===== src/rtl/keypad_pkg.sv =====
// Shared definitions for the keypad serial transmitter: transmitter state
// encoding, ASCII base codes and the key-code to character mapping.
// Optional build macro: KEYPAD_TX_PARITY_EN adds the PARITY state.
package keypad_pkg;

    // First character of the digit run ('0') and of the letter run ('A').
    localparam logic [7:0] ASCII_DIGIT_BASE = 8'h30;
    localparam logic [7:0] ASCII_ALPHA_BASE = 8'h41;

    // Transmitter states; PARITY only exists when the parity bit is built in.
`ifdef KEYPAD_TX_PARITY_EN
    typedef enum logic [2:0] {
        TX_IDLE,
        TX_START,
        TX_DATA,
        TX_PARITY,
        TX_STOP
    } tx_state_t;
`else
    typedef enum logic [1:0] {
        TX_IDLE,
        TX_START,
        TX_DATA,
        TX_STOP
    } tx_state_t;
`endif

    // Key codes 0..9 become '0'..'9', codes 10..15 become 'A'..'F'.
    function automatic logic [7:0] key_to_ascii(input logic [3:0] code);
        logic [7:0] code_ext;
        code_ext = {4'b0000, code};
        if (code < 4'd10) begin
            return ASCII_DIGIT_BASE + code_ext;
        end
        return ASCII_ALPHA_BASE + code_ext - 8'd10;
    endfunction

endpackage


===== src/rtl/uart_tx_core.sv =====
// Serialiser: start bit, 8 data bits LSB first, optional even-parity bit,
// STOP_BITS stop bits. A byte is accepted through a valid/ready handshake
// while idle or on the final cycle of the last stop bit, so queued bytes
// go out back to back without an idle gap.
// Optional build macro: KEYPAD_TX_PARITY_EN inserts the parity bit.
module uart_tx_core
    import keypad_pkg::*;
#(
    parameter int CLKS_PER_BIT = 5208,
    parameter int STOP_BITS    = 1
) (
    input  logic       sysclk,
    input  logic       rst_n,
    input  logic       load_valid,
    output logic       load_ready,
    input  logic [7:0] load_data,
    output logic       out,
    output logic       busy
);

    localparam int              TW         = $clog2(CLKS_PER_BIT);
    localparam logic [TW-1:0]   TIMER_LAST = TW'(CLKS_PER_BIT - 1);
    localparam logic            STOP_LAST  = 1'(STOP_BITS - 1);

    tx_state_t     state_reg, state_next;
    logic [TW-1:0] timer_reg, timer_next;
    logic [2:0]    bit_idx_reg, bit_idx_next;
    logic          stop_idx_reg, stop_idx_next;
    logic [7:0]    shift_reg, shift_next;
    logic          out_reg, out_next;
`ifdef KEYPAD_TX_PARITY_EN
    logic          parity_reg, parity_next;
`endif

    logic tick;
    logic load_fire;

    // The bit timer reaches its last count on the final cycle of every bit.
    assign tick = (timer_reg == TIMER_LAST);

    // Ready while idle, or exactly when the last stop bit is finishing.
    assign load_ready = (state_reg == TX_IDLE) ||
                        ((state_reg == TX_STOP) && tick && (stop_idx_reg == STOP_LAST));
    assign load_fire  = load_valid && load_ready;

    // Next-state, bit timing and line level for the following cycle.
    always_comb begin
        state_next    = state_reg;
        timer_next    = timer_reg;
        bit_idx_next  = bit_idx_reg;
        stop_idx_next = stop_idx_reg;
        shift_next    = shift_reg;
        out_next      = out_reg;
`ifdef KEYPAD_TX_PARITY_EN
        parity_next   = parity_reg;
`endif

        if (state_reg != TX_IDLE) begin
            timer_next = tick ? '0 : timer_reg + 1'b1;
        end

        case (state_reg)
            TX_IDLE: begin
                out_next = 1'b1;
            end
            TX_START: begin
                if (tick) begin
                    state_next   = TX_DATA;
                    bit_idx_next = 3'd0;
                    out_next     = shift_reg[0];
                end
            end
            TX_DATA: begin
                if (tick) begin
                    shift_next   = {1'b0, shift_reg[7:1]};
                    bit_idx_next = bit_idx_reg + 3'd1;
                    if (bit_idx_reg == 3'd7) begin
`ifdef KEYPAD_TX_PARITY_EN
                        state_next = TX_PARITY;
                        out_next   = parity_reg;
`else
                        state_next    = TX_STOP;
                        stop_idx_next = 1'b0;
                        out_next      = 1'b1;
`endif
                    end else begin
                        out_next = shift_reg[1];
                    end
                end
            end
`ifdef KEYPAD_TX_PARITY_EN
            TX_PARITY: begin
                if (tick) begin
                    state_next    = TX_STOP;
                    stop_idx_next = 1'b0;
                    out_next      = 1'b1;
                end
            end
`endif
            TX_STOP: begin
                if (tick) begin
                    if (stop_idx_reg == STOP_LAST) begin
                        state_next = TX_IDLE;
                        out_next   = 1'b1;
                    end else begin
                        stop_idx_next = stop_idx_reg + 1'b1;
                    end
                end
            end
            default: begin
                state_next = TX_IDLE;
                out_next   = 1'b1;
            end
        endcase

        // Taking a new byte overrides whatever the state above decided.
        if (load_fire) begin
            state_next  = TX_START;
            timer_next  = '0;
            shift_next  = load_data;
            out_next    = 1'b0;
`ifdef KEYPAD_TX_PARITY_EN
            parity_next = ^load_data;
`endif
        end
    end

    // State register; reset aborts any frame and forces the line idle high.
    always_ff @(posedge sysclk) begin
        if (!rst_n) begin
            state_reg    <= TX_IDLE;
            timer_reg    <= '0;
            bit_idx_reg  <= 3'd0;
            stop_idx_reg <= 1'b0;
            shift_reg    <= 8'd0;
            out_reg      <= 1'b1;
`ifdef KEYPAD_TX_PARITY_EN
            parity_reg   <= 1'b0;
`endif
        end else begin
            state_reg    <= state_next;
            timer_reg    <= timer_next;
            bit_idx_reg  <= bit_idx_next;
            stop_idx_reg <= stop_idx_next;
            shift_reg    <= shift_next;
            out_reg      <= out_next;
`ifdef KEYPAD_TX_PARITY_EN
            parity_reg   <= parity_next;
`endif
        end
    end

    assign out  = out_reg;
    assign busy = (state_reg != TX_IDLE);

endmodule


===== src/rtl/keypad_tx_queue.sv =====
// Keypad-to-serial front end: detects button presses, maps the 4-bit key
// code to an ASCII character, queues characters in a circular FIFO and
// feeds them to the serialiser.
// Optional build macro: KEYPAD_TX_PARITY_EN (passed through to the frame).
module keypad_tx_queue
    import keypad_pkg::*;
#(
    parameter int CLKS_PER_BIT = 5208,
    parameter int DEPTH        = 8,
    parameter int STOP_BITS    = 1
) (
    input  logic       sysclk,
    input  logic       rst_n,
    input  logic [3:0] sw,
    input  logic       btn_deb,
    output logic       out,
    output logic       busy,
    output logic       full,
    output logic       overflow
);

    localparam int AW = $clog2(DEPTH);
    localparam int CW = AW + 1;

    logic                  btn_prev_reg;
    logic [AW-1:0]         wr_ptr_reg;
    logic [AW-1:0]         rd_ptr_reg;
    logic [CW-1:0]         count_reg;
    logic                  overflow_reg;

    logic                  push_edge;
    logic [7:0]            push_char;
    logic                  fifo_empty;
    logic                  fifo_full;
    logic                  pop;
    logic                  wr_en;
    logic [DEPTH-1:0][7:0] slot_data;
    logic [7:0]            head_char;
    logic                  core_ready;
    logic                  core_busy;

    // A press is a low-to-high change against the registered level; the key
    // code is captured in that same cycle.
    assign push_edge = btn_deb && !btn_prev_reg;
    assign push_char = key_to_ascii(sw);

    assign fifo_empty = (count_reg == '0);
    assign fifo_full  = (count_reg == CW'(DEPTH));
    assign pop        = core_ready && !fifo_empty;
    // When full, a press still fits if the head leaves in the same cycle.
    assign wr_en      = push_edge && (!fifo_full || pop);

    // One register per FIFO slot; the head is read combinationally so the
    // serialiser can take it in the cycle it is offered.
    for (genvar gi = 0; gi < DEPTH; gi++) begin : g_slot
        logic [7:0] slot_reg;

        // Store the new character when this slot is the write target.
        always_ff @(posedge sysclk) begin
            if (wr_en && (wr_ptr_reg == AW'(gi))) begin
                slot_reg <= push_char;
            end
        end

        assign slot_data[gi] = slot_reg;
    end

    assign head_char = slot_data[rd_ptr_reg];

    // Edge register, circular pointers, occupancy and sticky overflow.
    always_ff @(posedge sysclk) begin
        if (!rst_n) begin
            btn_prev_reg <= 1'b1;
            wr_ptr_reg   <= '0;
            rd_ptr_reg   <= '0;
            count_reg    <= '0;
            overflow_reg <= 1'b0;
        end else begin
            btn_prev_reg <= btn_deb;
            if (wr_en) begin
                wr_ptr_reg <= wr_ptr_reg + 1'b1;
            end
            if (pop) begin
                rd_ptr_reg <= rd_ptr_reg + 1'b1;
            end
            if (wr_en && !pop) begin
                count_reg <= count_reg + 1'b1;
            end else if (pop && !wr_en) begin
                count_reg <= count_reg - 1'b1;
            end
            if (push_edge && !wr_en) begin
                overflow_reg <= 1'b1;
            end
        end
    end

    uart_tx_core #(
        .CLKS_PER_BIT (CLKS_PER_BIT),
        .STOP_BITS    (STOP_BITS)
    ) u_core (
        .sysclk     (sysclk),
        .rst_n      (rst_n),
        .load_valid (!fifo_empty),
        .load_ready (core_ready),
        .load_data  (head_char),
        .out        (out),
        .busy       (core_busy)
    );

    assign busy     = core_busy || !fifo_empty;
    assign full     = fifo_full;
    assign overflow = overflow_reg;

endmodule


===== config.mk =====
export PLATFORM = asap7
export DESIGN_NAME = keypad_tx_queue
export DESIGN_NICKNAME = d
export VERILOG_FILES = /design/src/rtl/keypad_pkg.sv /design/src/rtl/uart_tx_core.sv /design/src/rtl/keypad_tx_queue.sv
export SDC_FILE = /design/constraint.sdc
export NUM_CORES = 1
export LEC_CHECK = 0
export ABC_CLOCK_PERIOD_IN_PS = 432
export BUFFER_PORTS_ARGS = -buffer_cell BUFx2_ASAP7_75t_R
export CAP_MARGIN = 20
export CORE_ASPECT_RATIO = 1.4
export CORE_MARGIN = 1.2
export CORE_UTILIZATION = 35
export CORNER = TC
export DETAILED_ROUTE_END_ITERATION = 16
export PLACE_DENSITY = 0.63
export SLEW_MARGIN = 5
export SYNTH_ARGS = -nofsm -noshare
export SYNTH_HDL_FRONTEND = slang
export SYNTH_HIERARCHICAL = 1
export SYNTH_MINIMUM_KEEP_SIZE = 0
export SYNTH_SLANG_ARGS = --single-unit

===== constraint.sdc =====
# times in ps, capacitances in fF
create_clock -name sysclk -period 432 [get_ports sysclk]
set_input_delay 86.4 -clock sysclk [delete_from_list [all_inputs] [get_ports sysclk]]
set_output_delay 86.4 -clock sysclk [all_outputs]
set_load 2 [all_outputs]

=== Word level (Yosys, flattened, before mapping) ===
Cells that the tools add are included.

* $add $sub $neg: 10
* Order comparisons: 2
* Equality and inequality tests: 23
* Muxes and demuxes: 33
* Bitwise logic cells: 2
* Reductions and logical operators: 42

{| class="wikitable"
|+ Operator list
! kind !! number
|-
| $mux W8 || 6
|-
| $bmux W8 S3 || 1
|-
| $logic_and A1 B1 Y1 || 16
|-
| $eq A3 B3 Y1 const B || 5
|-
| $add A13 B1 Y13 const B || 1
|-
| $eq A13 B13 Y1 const B || 1
|-
| $mux W13 || 1
|-
| $mux W1 || 12
|-
| $ne A3 B2 Y1 const B || 4
|-
| $reduce_and A6 Y1 || 2
|-
| $reduce_bool A2 Y1 || 6
|-
| $mux W2 || 5
|-
| $add A3 B1 Y3 const B || 3
|-
| $add A7 B4 Y8 const A || 1
|-
| $mux W4 || 2
|-
| $ne A2 B1 Y1 const B || 4
|-
| $reduce_and A4 Y1 || 2
|-
| $sub A8 B4 Y8 const B || 1
|-
| $add A6 B4 Y7 const A || 1
|-
| $eq A3 B2 Y1 const B || 2
|-
| $mux W3 || 2
|-
| $pmux W2 S3 || 1
|-
| $pmux W3 S2 || 1
|-
| $logic_not A1 Y1 || 5
|-
| 23 further kinds || 27
|}

* Register bits after elaboration: 104
* Input bits: 7
* Output and inout bits: 4
* Logic and storage cells: 132

=== Depth between registers and ports, before layout ===
Gate-level depths: netlist of run 1.

* Word-level depth: 11
* Gate-level depth with buffers: 12
* Depth with buffers taken out: 11

=== Modules after synthesis ===
The synthesis of run 1 kept the hierarchy.

{| class="wikitable"
|+ By module, submodules not included
! module !! instances !! cells each !! area each (µm²) !! seq. area each (µm²)
|-
| keypad_tx_queue || 1 || 366 || 45.562 || 17.496
|-
| uart_tx_core || 1 || 161 || 21.228 || 7.873
|}

=== Least setup slack after synthesis of run 1 ===
OpenSTA, ideal clock, no wires.

* Kind: reg-to-reg
* Start: register u_core.timer_reg[0]
* End: register count_reg[2]
* Setup time: 19.3 ps
* Data arrival time: 387.0 ps
* Data required time: 412.7 ps
* Path slack: 25.7 ps
* Cell stages (with the launch flop): 13
* Buffers on the path: 1
* Clock period less this slack: 406.3 ps
* Cells stage by stage: DFFHQNx1 -> NOR3x2 -> AND5x2 -> AO21x2 -> BUFx6f -> AND2x2 -> AO21x1 -> OR2x2 -> FAx1 -> AND2x2 -> OA211x2 -> AOI211x1 -> AO21x1

* Longest elaborated chain between the ends: 10
* Elaborated cells between the ends (all ways): 13
* Classes of those cells: eq/ne (1); mux (1); reduce/logical (11)

{| class="wikitable"
|+ RTL lines
! element !! RTL line !! RTL
|-
| start, declared || uart_tx_core.sv:26 || <nowiki>logic [TW-1:0] timer_reg, timer_next;</nowiki>
|-
| start signal, assigned || uart_tx_core.sv:142 || <nowiki>timer_reg <= timer_next;</nowiki>
|-
| $eq A13 B13 Y1 * || uart_tx_core.sv:39 || <nowiki>assign tick = (timer_reg == TIMER_LAST);</nowiki>
|-
| $logic_and A1 B1 Y1 * (2 in a row) || uart_tx_core.sv:43 || <nowiki>((state_reg == TX_STOP) && tick && (stop_idx_reg == STOP_LAST));</nowiki>
|-
| $logic_or A1 B1 Y1 * || uart_tx_core.sv:42 || <nowiki>assign load_ready = (state_reg == TX_IDLE) ||</nowiki>
|-
| via core_ready || keypad_tx_queue.sv:39 || <nowiki>logic core_ready;</nowiki>
|-
| $logic_and A1 B1 Y1 * || keypad_tx_queue.sv:49 || <nowiki>assign pop = core_ready && !fifo_empty;</nowiki>
|-
| $logic_or A1 B1 Y1 || keypad_tx_queue.sv:51 || <nowiki>assign wr_en = push_edge && (!fifo_full || pop);</nowiki>
|-
| $logic_and A1 B1 Y1 || keypad_tx_queue.sv:51 ||
|-
| $logic_not A1 Y1 || keypad_tx_queue.sv:88 || <nowiki>end else if (pop && !wr_en) begin</nowiki>
|-
| $logic_and A1 B1 Y1 || keypad_tx_queue.sv:88 ||
|-
| $reduce_bool A2 Y1 (no source line) || - ||
|-
| end signal, assigned || keypad_tx_queue.sv:87 || <nowiki>count_reg <= count_reg + 1'b1;</nowiki>
|-
| end signal, assigned || keypad_tx_queue.sv:89 || <nowiki>count_reg <= count_reg - 1'b1;</nowiki>
|-
| end, declared || keypad_tx_queue.sv:28 || <nowiki>logic [CW-1:0] count_reg;</nowiki>
|}

The timed path passes the listed nets; every way through them passes the cells marked *.
A chain may end at the register's enable or synchronous reset.

=== Worst setup path after layout of run 1 ===
Same ends and word-level chain as after synthesis.

==> flow_summary.json, run 1 <==
{
  "dp_cells": 635,
  "async_flop_share": 0,
  "netlist_area_um2": 66.8,
  "synth.avg_cell_area_um2": 0.127,
  "ctsResizeCount": 0,
  "rsz0062_at_grt": "no",
  "rows": 59,
  "nNetsFinal": 536,
  "max_slew_margin": 0.546,
  "cp_data_required_time_ps": 501,
  "routed_wirelength_mm": 1.21,
  "drive_gt1_frac": 0.340,
  "synthFlopType": "DFFHQNx1",
  "synth-seq-cells": 87,
  "grt_pass1_wl_mm": 1.99,
  "synthCells": 527,
  "fin_crit_sh": 0.923,
  "yosysUniqueCellTypes": 43,
  "syn-num-nets": 535,
  "num_io_pins": 11,
  "grt.total_usage": 0.0583,
  "first_iter_violations": 80,
  "instances_no_fill": 651,
  "leakagePower_nw": 64.6,
  "cp_common_cell": "AO21x1",
  "cts_tree": "done",
  "cts_inserted_buffers": 9,
  "cts_buffer_depth": 2,
  "remaining_drc_errors": 0,
  "port_buffers": 10,
  "critPathMaxFanout": 7,
  "crit_buf_inv": 0,
  "setup-violations-final": 0,
  "crit_chain": "NOR3x2, AND5x2, AO21x2, AND2x2, AO21x1, OR2x2, FAx1, AND2x2, OA211x2, AO21x1, AO21x1",
  "slew_violations": 0,
  "yosysTopAreaCell": "DFFHQNx1",
  "cts_root_buf": "BUFx4",
  "grt_max_degree": 34,
  "n_antenna_cell": 0,
  "skew_ps": 6.06,
  "vias": 4444,
  "dp_hpwl_um": 899,
  "grt_remaining_overflow": 0,
  "die_h_um": 18.7,
  "yosys.area.top_type_share": 0.380,
  "vdd_ir_drop_max_v": 0.00226,
  "gp_congestion": 0.557,
  "finalCriticalPeriod_ps": 399,
  "ys_seq_area_frac": 0.380,
  "largest_reg_flops": 48,
  "syn_to_final_growth_pct": 6.40,
  "cts.sinks": 87,
  "cts_hold_buffers": 0,
  "die_area_um2": 264,
  "h-tree-depth": 3,
  "path_delay_family": "simple AND/OR/NAND/NOR gates",
  "initial_core_util": 0.361,
  "hold_path.class": "input port to register",
  "end_kind": "register",
  "drt_pass1_iterations": 4,
  "path_clk_slew_ps": 31,
  "finalHoldViolations": 0,
  "clock_latency_ps": 68,
  "cts_setup_buffers": 0,
  "status": "finished, final reports clean",
  "synth_area_leaders": "DFFHQNx1 (38%), OA21x2 (6.7%), OA211x2 (6.6%), NAND2x1 (5.8%), AO21x1 (5.1%)",
  "fp.dieW_um": 14.1,
  "worstMarginPinSlew_ps": 145,
  "p_total_w": 0.000724,
  "drt-vias-per-instance": 6.83,
  "power.density_mw_per_mm2": 10200,
  "first_global_vias": 4236,
  "yosys_warnings": 33,
  "drtAntennaViolNets": 0,
  "cp_slowest_stage_delay_ps": 81,
  "crit_type": "register to register",
  "startpoint_type": "register",
  "wl_per_cell_um": 1.86,
  "fmax_mhz": 2510,
  "setup_tns_ps": 0,
  "core_um2": 185,
  "cp_slowest_cell": "DFFHQNx1",
  "crit_arrival_ps": 468,
  "cap_violations": 0
}
cell type report:
class,instances,area (um2)
flip-flops and latches,87,25.4
tie cells,1,0.0437
fillers,891,114
repair buffers,16,1.25
multi-input cells,348,36.1
inverters,65,2.86
clock inverters,6,0.846
clock buffers,10,1.12
well taps,118,3.44
routing by layer:
metal | share of wire | vias to the layer above | wire length, um | GRT usage
M1 | - | 1801 | - | -
M2 | 0.37 | 2466 | 448 | 0.117
M3 | 0.56 | 157 | 673 | 0.133
M4 | 0.054 | 20 | 65 | 0.0123
M5 | 0.019 | 0 | 23 | 0.0178
M6 | 0 | 0 | 0 | 0
M7 | 0 | - | 0 | 0
synthesized netlist by cell type (2+ instances only):
cell and n:
AO21x1 39, AO32x1 2, OR3x1 16, AOI21x1 15
OR4x1 10, INVx1 64, BUFx3 6, NAND2x1 44
OAI21x1 11, NAND3x1 2, OR5x1 3, AO211x2 2
AND4x1 8, DFFHQNx1 87, BUFx2 14, AND2x2 30
AND3x1 25, NOR2x1 18, OR2x2 11, AO21x2 4
XOR2x2 2, OA211x2 38, AOI211x1 3, XNOR2x2 7
BUFx6f 5, OA21x2 44
cell usage in the layout, fill, tap and decap left out, types with 3 or more instances in the layout:
master	instances
NOR2x1	18
AOI211x1	3
INVx6	3
OR4x1	10
OA211x2	38
AND3x1	25
OA21x2	44
BUFx3	6
DFFHQNx1	87
INVx1	64
OR2x2	11
OAI21x1	11
NAND2x1	44
BUFx2	10
OR3x1	16
AND2x2	30
XNOR2x2	7
AOI21x1	15
OR5x1	3
BUFx4	9
AND4x1	8
AO21x2	4
AO21x1	39
stage by stage:
stage	hold WS [ps]	instance area [um2]	utilization	worst slack (ps)
after floorplan	50.4	66.8	-	25.7
after CTS	40.4	71.1	0.384	36.2
after detailed placement	52.3	69.1	0.374	34.7
final	41.5	71.1	0.384	33.1
after global routing	37.9	71.1	0.384	20.9
after global placement	52.6	69.1	0.374	40.4
where the power goes:
part / total (W) / internal (W) / switching [W] / leakage, nW
clock: 0.000150 / 0.0000564 / 0.0000937 / 2.17
sequential: 0.000307 / 0.000282 / 0.0000249 / 19.1
combinational: 0.000267 / 0.000137 / 0.000130 / 43.3
final timing paths:
| kind | cells after the start | slack [ps] | endpoint | start |
|---|---|---|---|---|
| setup / recovery | 11 | 33 | count_reg[2]$_SDFFE_PN0P_ | u_core/timer_reg[0]$_SDFFE_PP0P_ |
| hold / removal | 2 | 42 | btn_prev_reg$_SDFF_PN1_ | btn_deb |
| setup reg to reg | 11 | 33 | count_reg[2]$_SDFFE_PN0P_ | u_core/timer_reg[0]$_SDFFE_PP0P_ |
| hold reg to reg | 1 | 52 | g_slot[5].slot_reg[5]$_DFFE_PP_ | g_slot[5].slot_reg[5]$_DFFE_PP_ |
cells by family after synthesis:
| logic type | count (synthesis) | synth area share |
|---|---|---|
| simple gates | 177 | 0.253 |
| flops | 87 | 0.380 |
| fa+ha+maj | 1 | 0.00306 |
| compound gates | 161 | 0.263 |
| buf+inv | 91 | 0.0786 |
| other cells | 1 | 0.000655 |
| xor+xnor | 9 | 0.0216 |
(Power assumes the default switching activity.)
==> inputs of run 2 (changes only) <==
ABC_CLOCK_PERIOD_IN_PS = 500   (was 432)
CORE_MARGIN = 1   (was 1.2)
clock period = 500 ps   (was 432 ps; I/O delays follow)
==> run 2 against run 1 <==
Net effect: core utilization down 1.0 points; sequential share of layout area up 0.38 points; non-clock buffer count down 4; wire length down 0.66%; critical path type unchanged; die area down 4.9%; combinational power down 16%; worst setup slack better by 46 ps; final cell count down 0.46%; clock-buffer cell count up 3; via count down 0.79%.
==> flow_summary.json, run 2 (synthesis gave the netlist of run 1 again) <==
{
  "status": "finished, final reports clean",
  "cts_hold_buffers": 0,
  "cp_data_required_time_ps": 565,
  "first_global_vias": 4155,
  "ctsResizeCount": 0,
  "setup_tns_ps": 0,
  "power.density_mw_per_mm2": 8680,
  "cts_root_buf": "BUFx4",
  "slew_violations": 0,
  "vias": 4409,
  "startpoint_type": "register",
  "finalCriticalPeriod_ps": 421,
  "fp.dieW_um": 13.7,
  "rsz0062_at_grt": "no",
  "die_area_um2": 251,
  "grt_pass1_wl_mm": 1.97,
  "first_iter_violations": 148,
  "finalHoldViolations": 0,
  "gp_congestion": 0.527,
  "skew_ps": 5.18,
  "cts_tree": "done",
  "vdd_ir_drop_max_v": 0.00194,
  "crit_chain": "NOR3x2, AND5x2, AO21x2, AND2x2, AO21x1, OR2x2, FAx1, AND2x2, OA211x2, AO21x1, AO21x1",
  "remaining_drc_errors": 0,
  "largest_reg_flops": 48,
  "swShare": 0.331,
  "use_m4": 0.0168,
  "n_antenna_cell": 0,
  "m2_usage": 0.127,
  "path_clk_slew_ps": 26,
  "fmax_mhz": 2370,
  "drt_pass1_iterations": 4,
  "layout_commonest_cell": "DFFHQNx1",
  "setup_slack_ps": 78.8,
  "grt_remaining_overflow": 0,
  "cp_slowest_stage_delay_ps": 80,
  "core_um2": 188,
  "cap_violations": 0,
  "cts_setup_buffers": 0,
  "drive_gt1_frac": 0.333,
  "worstMarginPinSlew_ps": 155,
  "die_h_um": 18.3,
  "cp_common_cell": "AO21x1",
  "regArea_um2": 25.4,
  "grt_use_m3": 0.136,
  "end_kind": "register",
  "rows": 60,
  "hold_path.class": "register to register",
  "num_io_pins": 11,
  "cts_buffer_depth": 2,
  "cts_inserted_buffers": 9,
  "internal_power_w": 0.000408,
  "nNetsFinal": 532,
  "combPwrFrac": 0.367,
  "crit_type": "register to register",
  "max_slew_margin": 0.515,
  "drt-vias-per-instance": 6.80,
  "h-tree-depth": 3,
  "busiest_layer": "M3",
  "grt_max_degree": 33,
  "syn_to_final_growth_pct": 5.28,
  "wl_per_cell_um": 1.85,
  "final_cell_mix": "DFFHQNx1 (87), INVx1 (64), NAND2x1 (44), OA21x2 (44), AO21x1 (39)",
  "port_buffers": 10,
  "routed_wirelength_mm": 1.20,
  "switching_power_w": 0.000202,
  "initial_core_util": 0.355,
  "setup-violations-final": 0,
  "cp_slowest_cell": "DFFHQNx1",
  "leakagePower_nw": 63.4,
  "cts.sinks": 87,
  "crit_buf_inv": 0,
  "dp_hpwl_um": 902,
  "fin_crit_sh": 0.842,
  "grt.total_usage": 0.0607,
  "drtAntennaViolNets": 0,
  "multi_input_area_um2": 36.1,
  "p_total_w": 0.000610,
  "pwr-share-seq": 0.441,
  "p_clk_frac": 0.192,
  "path_delay_family": "simple AND/OR/NAND/NOR gates",
  "clock_latency_ps": 66,
  "critPathMaxFanout": 11,
  "fillCellCount": 911,
  "crit_arrival_ps": 486,
  "pre_cts_ws_ps": 79.8
}
==> run 2: metrics by stage <==
step / instance area (um2) / instances / hold slack, ps / utilization
finish: 70.3 / 648 / 51.8 / 0.374
global route: 70.3 / 648 / 53.2 / 0.374
CTS: 70.3 / 648 / 52.2 / 0.374
detailed placement: 68.8 / 633 / 52.5 / 0.366
global placement: 68.8 / 633 / 52.0 / 0.366
floorplan: 66.8 / 527 / 50.4 / -
==> run 2: worst register-to-register path, stage by stage, from the launching register on <==
cell and delay, ps:
DFFHQNx1 80, NOR3x2 21, AND5x2 50, AO21x2 43
AND2x2 37, AO21x1 32, OR2x2 26, FAx1 22
AND2x2 27, OA211x2 38, AO21x1 23, AO21x1 21
==> run 2: final cells by class <==
class / instances / area share
clock buffers: 13 / 0.0191
clock inverters: 2 / 0.00249
inverters: 65 / 0.0406
multi-input cells: 348 / 0.514
flip-flops and latches: 87 / 0.361
well taps: 120 / 0.0498
tie cells: 1 / 0.000622
repair buffers: 12 / 0.0129
==> run 2: per-layer routing <==
layer	wire length, um	up-vias	share of wire
M6	0	0	0
M3	667	141	0.55
M5	17	0	0.014
M4	59	18	0.049
M2	458	2458	0.38
M1	-	1792	-
M7	0	-	0
==> run 2: worst paths after layout <==
| kind | cells after the start | from | slack [ps] | endpoint |
|---|---|---|---|---|
| worst max-delay path | 11 | u_core/timer_reg[0]$_SDFFE_PP0P_ | 79 | count_reg[2]$_SDFFE_PN0P_ |
| worst min-delay path | 1 | g_slot[6].slot_reg[3]$_DFFE_PP_ | 52 | g_slot[6].slot_reg[3]$_DFFE_PP_ |
| worst max register to register | 11 | u_core/timer_reg[0]$_SDFFE_PP0P_ | 79 | count_reg[2]$_SDFFE_PN0P_ |
| worst min register to register | 1 | g_slot[6].slot_reg[3]$_DFFE_PP_ | 52 | g_slot[6].slot_reg[3]$_DFFE_PP_ |
==> run 2: power groups by stage <==
stage	Sequential [W]	Combinational [W]	Clock (W)
finish	0.000269	0.000224	0.000117
global route	0.000271	0.000236	0.000124
CTS	0.000269	0.000225	0.000118
detailed placement	0.000278	0.000224	0
global placement	0.000278	0.000223	0
floorplan	0.000271	0.000217	0
==> inputs of run 3 (changes only) <==
ABC_CLOCK_PERIOD_IN_PS = 380   (was 500)
PLACE_DENSITY = 0.65   (was 0.63)
clock period = 380 ps   (was 500 ps; I/O delays follow)
==> run 3 against run 2 <==
Net effect: combinational power rose by 39%; critical path depth did not move; worst setup slack got worse by 64 ps; critical path type unchanged; clock skew fell by 0.42 ps; clock-buffer cell count did not move; total power rose by 44%; global-route usage rose by 0.081 points; largest power group unchanged; clock power rose by 85%; flip-flop and latch count did not move; final area rose by 4.3%; die area did not move; sequential power rose by 30%.
==> flow_summary.json, run 3 (synthesis gave the netlist of run 1 again) <==
{
  "status": "finished, final reports clean",
  "vias": 4433,
  "grt_remaining_overflow": 0,
  "path_clk_slew_ps": 27,
  "drive_gt1_frac": 0.359,
  "fin_area_um2": 73.3,
  "drt-vias-per-instance": 6.66,
  "ctsResizeCount": 0,
  "placed_area_um2": 70.6,
  "crit_type": "register to register",
  "hold_path.class": "input port to register",
  "worstMarginPinSlew_ps": 146,
  "num_io_pins": 11,
  "cap_violations": 0,
  "finalHoldViolations": 0,
  "syn_to_final_growth_pct": 9.78,
  "setup-violations-final": 0,
  "routed_wirelength_mm": 1.21,
  "regArea_um2": 25.4,
  "cts_buffer_depth": 2,
  "p_total_w": 0.000879,
  "crit_arrival_ps": 430,
  "leakagePower_nw": 68.9,
  "max_slew_margin": 0.544,
  "clock_latency_ps": 66,
  "die_h_um": 18.3,
  "grt_pass1_wl_mm": 1.97,
  "largest_reg_flops": 48,
  "dp_hpwl_um": 896,
  "die_area_um2": 251,
  "vdd_ir_drop_max_v": 0.00277,
  "skew_ps": 4.76,
  "slew_violations": 0,
  "remaining_drc_errors": 0,
  "cts.sinks": 87,
  "timing.hold.ws_ps": 34.3,
  "grt_max_degree": 30,
  "cts_tree": "done",
  "critPathMaxFanout": 7,
  "fmax_mhz": 2730,
  "drt_pass1_iterations": 3,
  "nNetsFinal": 549,
  "reg2reg_depth": 11,
  "fin_util": 0.390,
  "h-tree-depth": 3,
  "drt-m2-wl_um": 458,
  "final_cell_mix": "DFFHQNx1 (86), INVx1 (64), NAND2x1 (44), OA21x2 (44), AO21x1 (39)",
  "rows": 60,
  "cp_data_required_time_ps": 444,
  "multi_input_area_um2": 36.4,
  "end_kind": "register",
  "wl_m4_um": 53,
  "finalCriticalPeriod_ps": 366,
  "first_global_vias": 4245,
  "cts_inserted_buffers": 9,
  "initial_core_util": 0.355,
  "n_antenna_cell": 0,
  "wl_per_cell_um": 1.82,
  "grt.total_usage": 0.0615,
  "cts_hold_buffers": 0,
  "gp_congestion": 0.525,
  "port_buffers": 10,
  "power.density_mw_per_mm2": 12000,
  "fin_crit_sh": 0.962,
  "min_delay_path_depth": 2,
  "drtAntennaViolNets": 0,
  "layout_commonest_cell": "DFFHQNx1",
  "core_um2": 188,
  "rsz0062_at_grt": "no",
  "first_iter_violations": 91,
  "cts_setup_buffers": 0,
  "fillCellCount": 916,
  "cts_root_buf": "BUFx4",
  "wl_m3_um": 677,
  "fp.dieW_um": 13.7,
  "startpoint_type": "register"
}
-- run 3: cell count changes in the layout (fill, tap and decap cells not counted), sizes merged --
cell / previous run / this run
CKINVDC: 0 / 1
BUF: 25 / 42
-- run 3: metal layers --
layer,track usage,share of wire,vias up
M1,-,-,1827
M2,0.129,0.38,2437
M3,0.136,0.56,146
M4,0.0135,0.044,23
M5,0.0179,0.019,0
M6,0,0,0
M7,0,0,-
-- run 3: final timing paths --
kind,start,endpoint,slack (ps)
max,u_core/timer_reg[0]$_SDFFE_PP0P_,count_reg[2]$_SDFFE_PN0P_,14
min reg2reg,g_slot[6].slot_reg[6]$_DFFE_PP_,g_slot[6].slot_reg[6]$_DFFE_PP_,53
min,btn_deb,btn_prev_reg$_SDFF_PN1_,34
max reg2reg,u_core/timer_reg[0]$_SDFFE_PP0P_,count_reg[2]$_SDFFE_PN0P_,14
-- run 3: worst max-delay path, stage by stage (launching register included) --
cell and delay [ps]:
DFFHQNx2 72, NOR3x2 19, AND5x2 41, AO21x2 26, AND2x4 24, AO21x1 23
OR2x2 24, FAx1 23, AND2x2 29, OA211x2 37, AO21x1 23, AO21x1 21
-- run 3: power by group --
part / internal [W] / total [W] / switching [W]
Clock: 0.000115 / 0.000216 / 0.000101
Combinational: 0.000165 / 0.000311 / 0.000146
Sequential: 0.000321 / 0.000351 / 0.0000302
Total: 0.000601 / 0.000879 / 0.000277
-- run 3: area by class of cell --
| type | count | share of cell area |
|---|---|---|
| clock buffers | 13 | 0.0288 |
| clock inverters | 3 | 0.00676 |
| inverters | 65 | 0.0390 |
| multi-input cells | 348 | 0.496 |
| flip-flops and latches | 87 | 0.346 |
| well taps | 120 | 0.0477 |
| tie cells | 1 | 0.000597 |
| repair buffers | 29 | 0.0350 |
-- run 3: through the flow --
| stage | TNS [ps] | cells | worst slack (ps) |
|---|---|---|---|
| final | 0 | 666 | 14.3 |
| after global routing | 0 | 666 | 4.80 |
| after CTS | 0 | 665 | 9.27 |
| after detailed placement | 0 | 649 | 10.3 |
| after global placement | 0 | 649 | 16.1 |
| after floorplan | -12.8 | 527 | -12.8 |
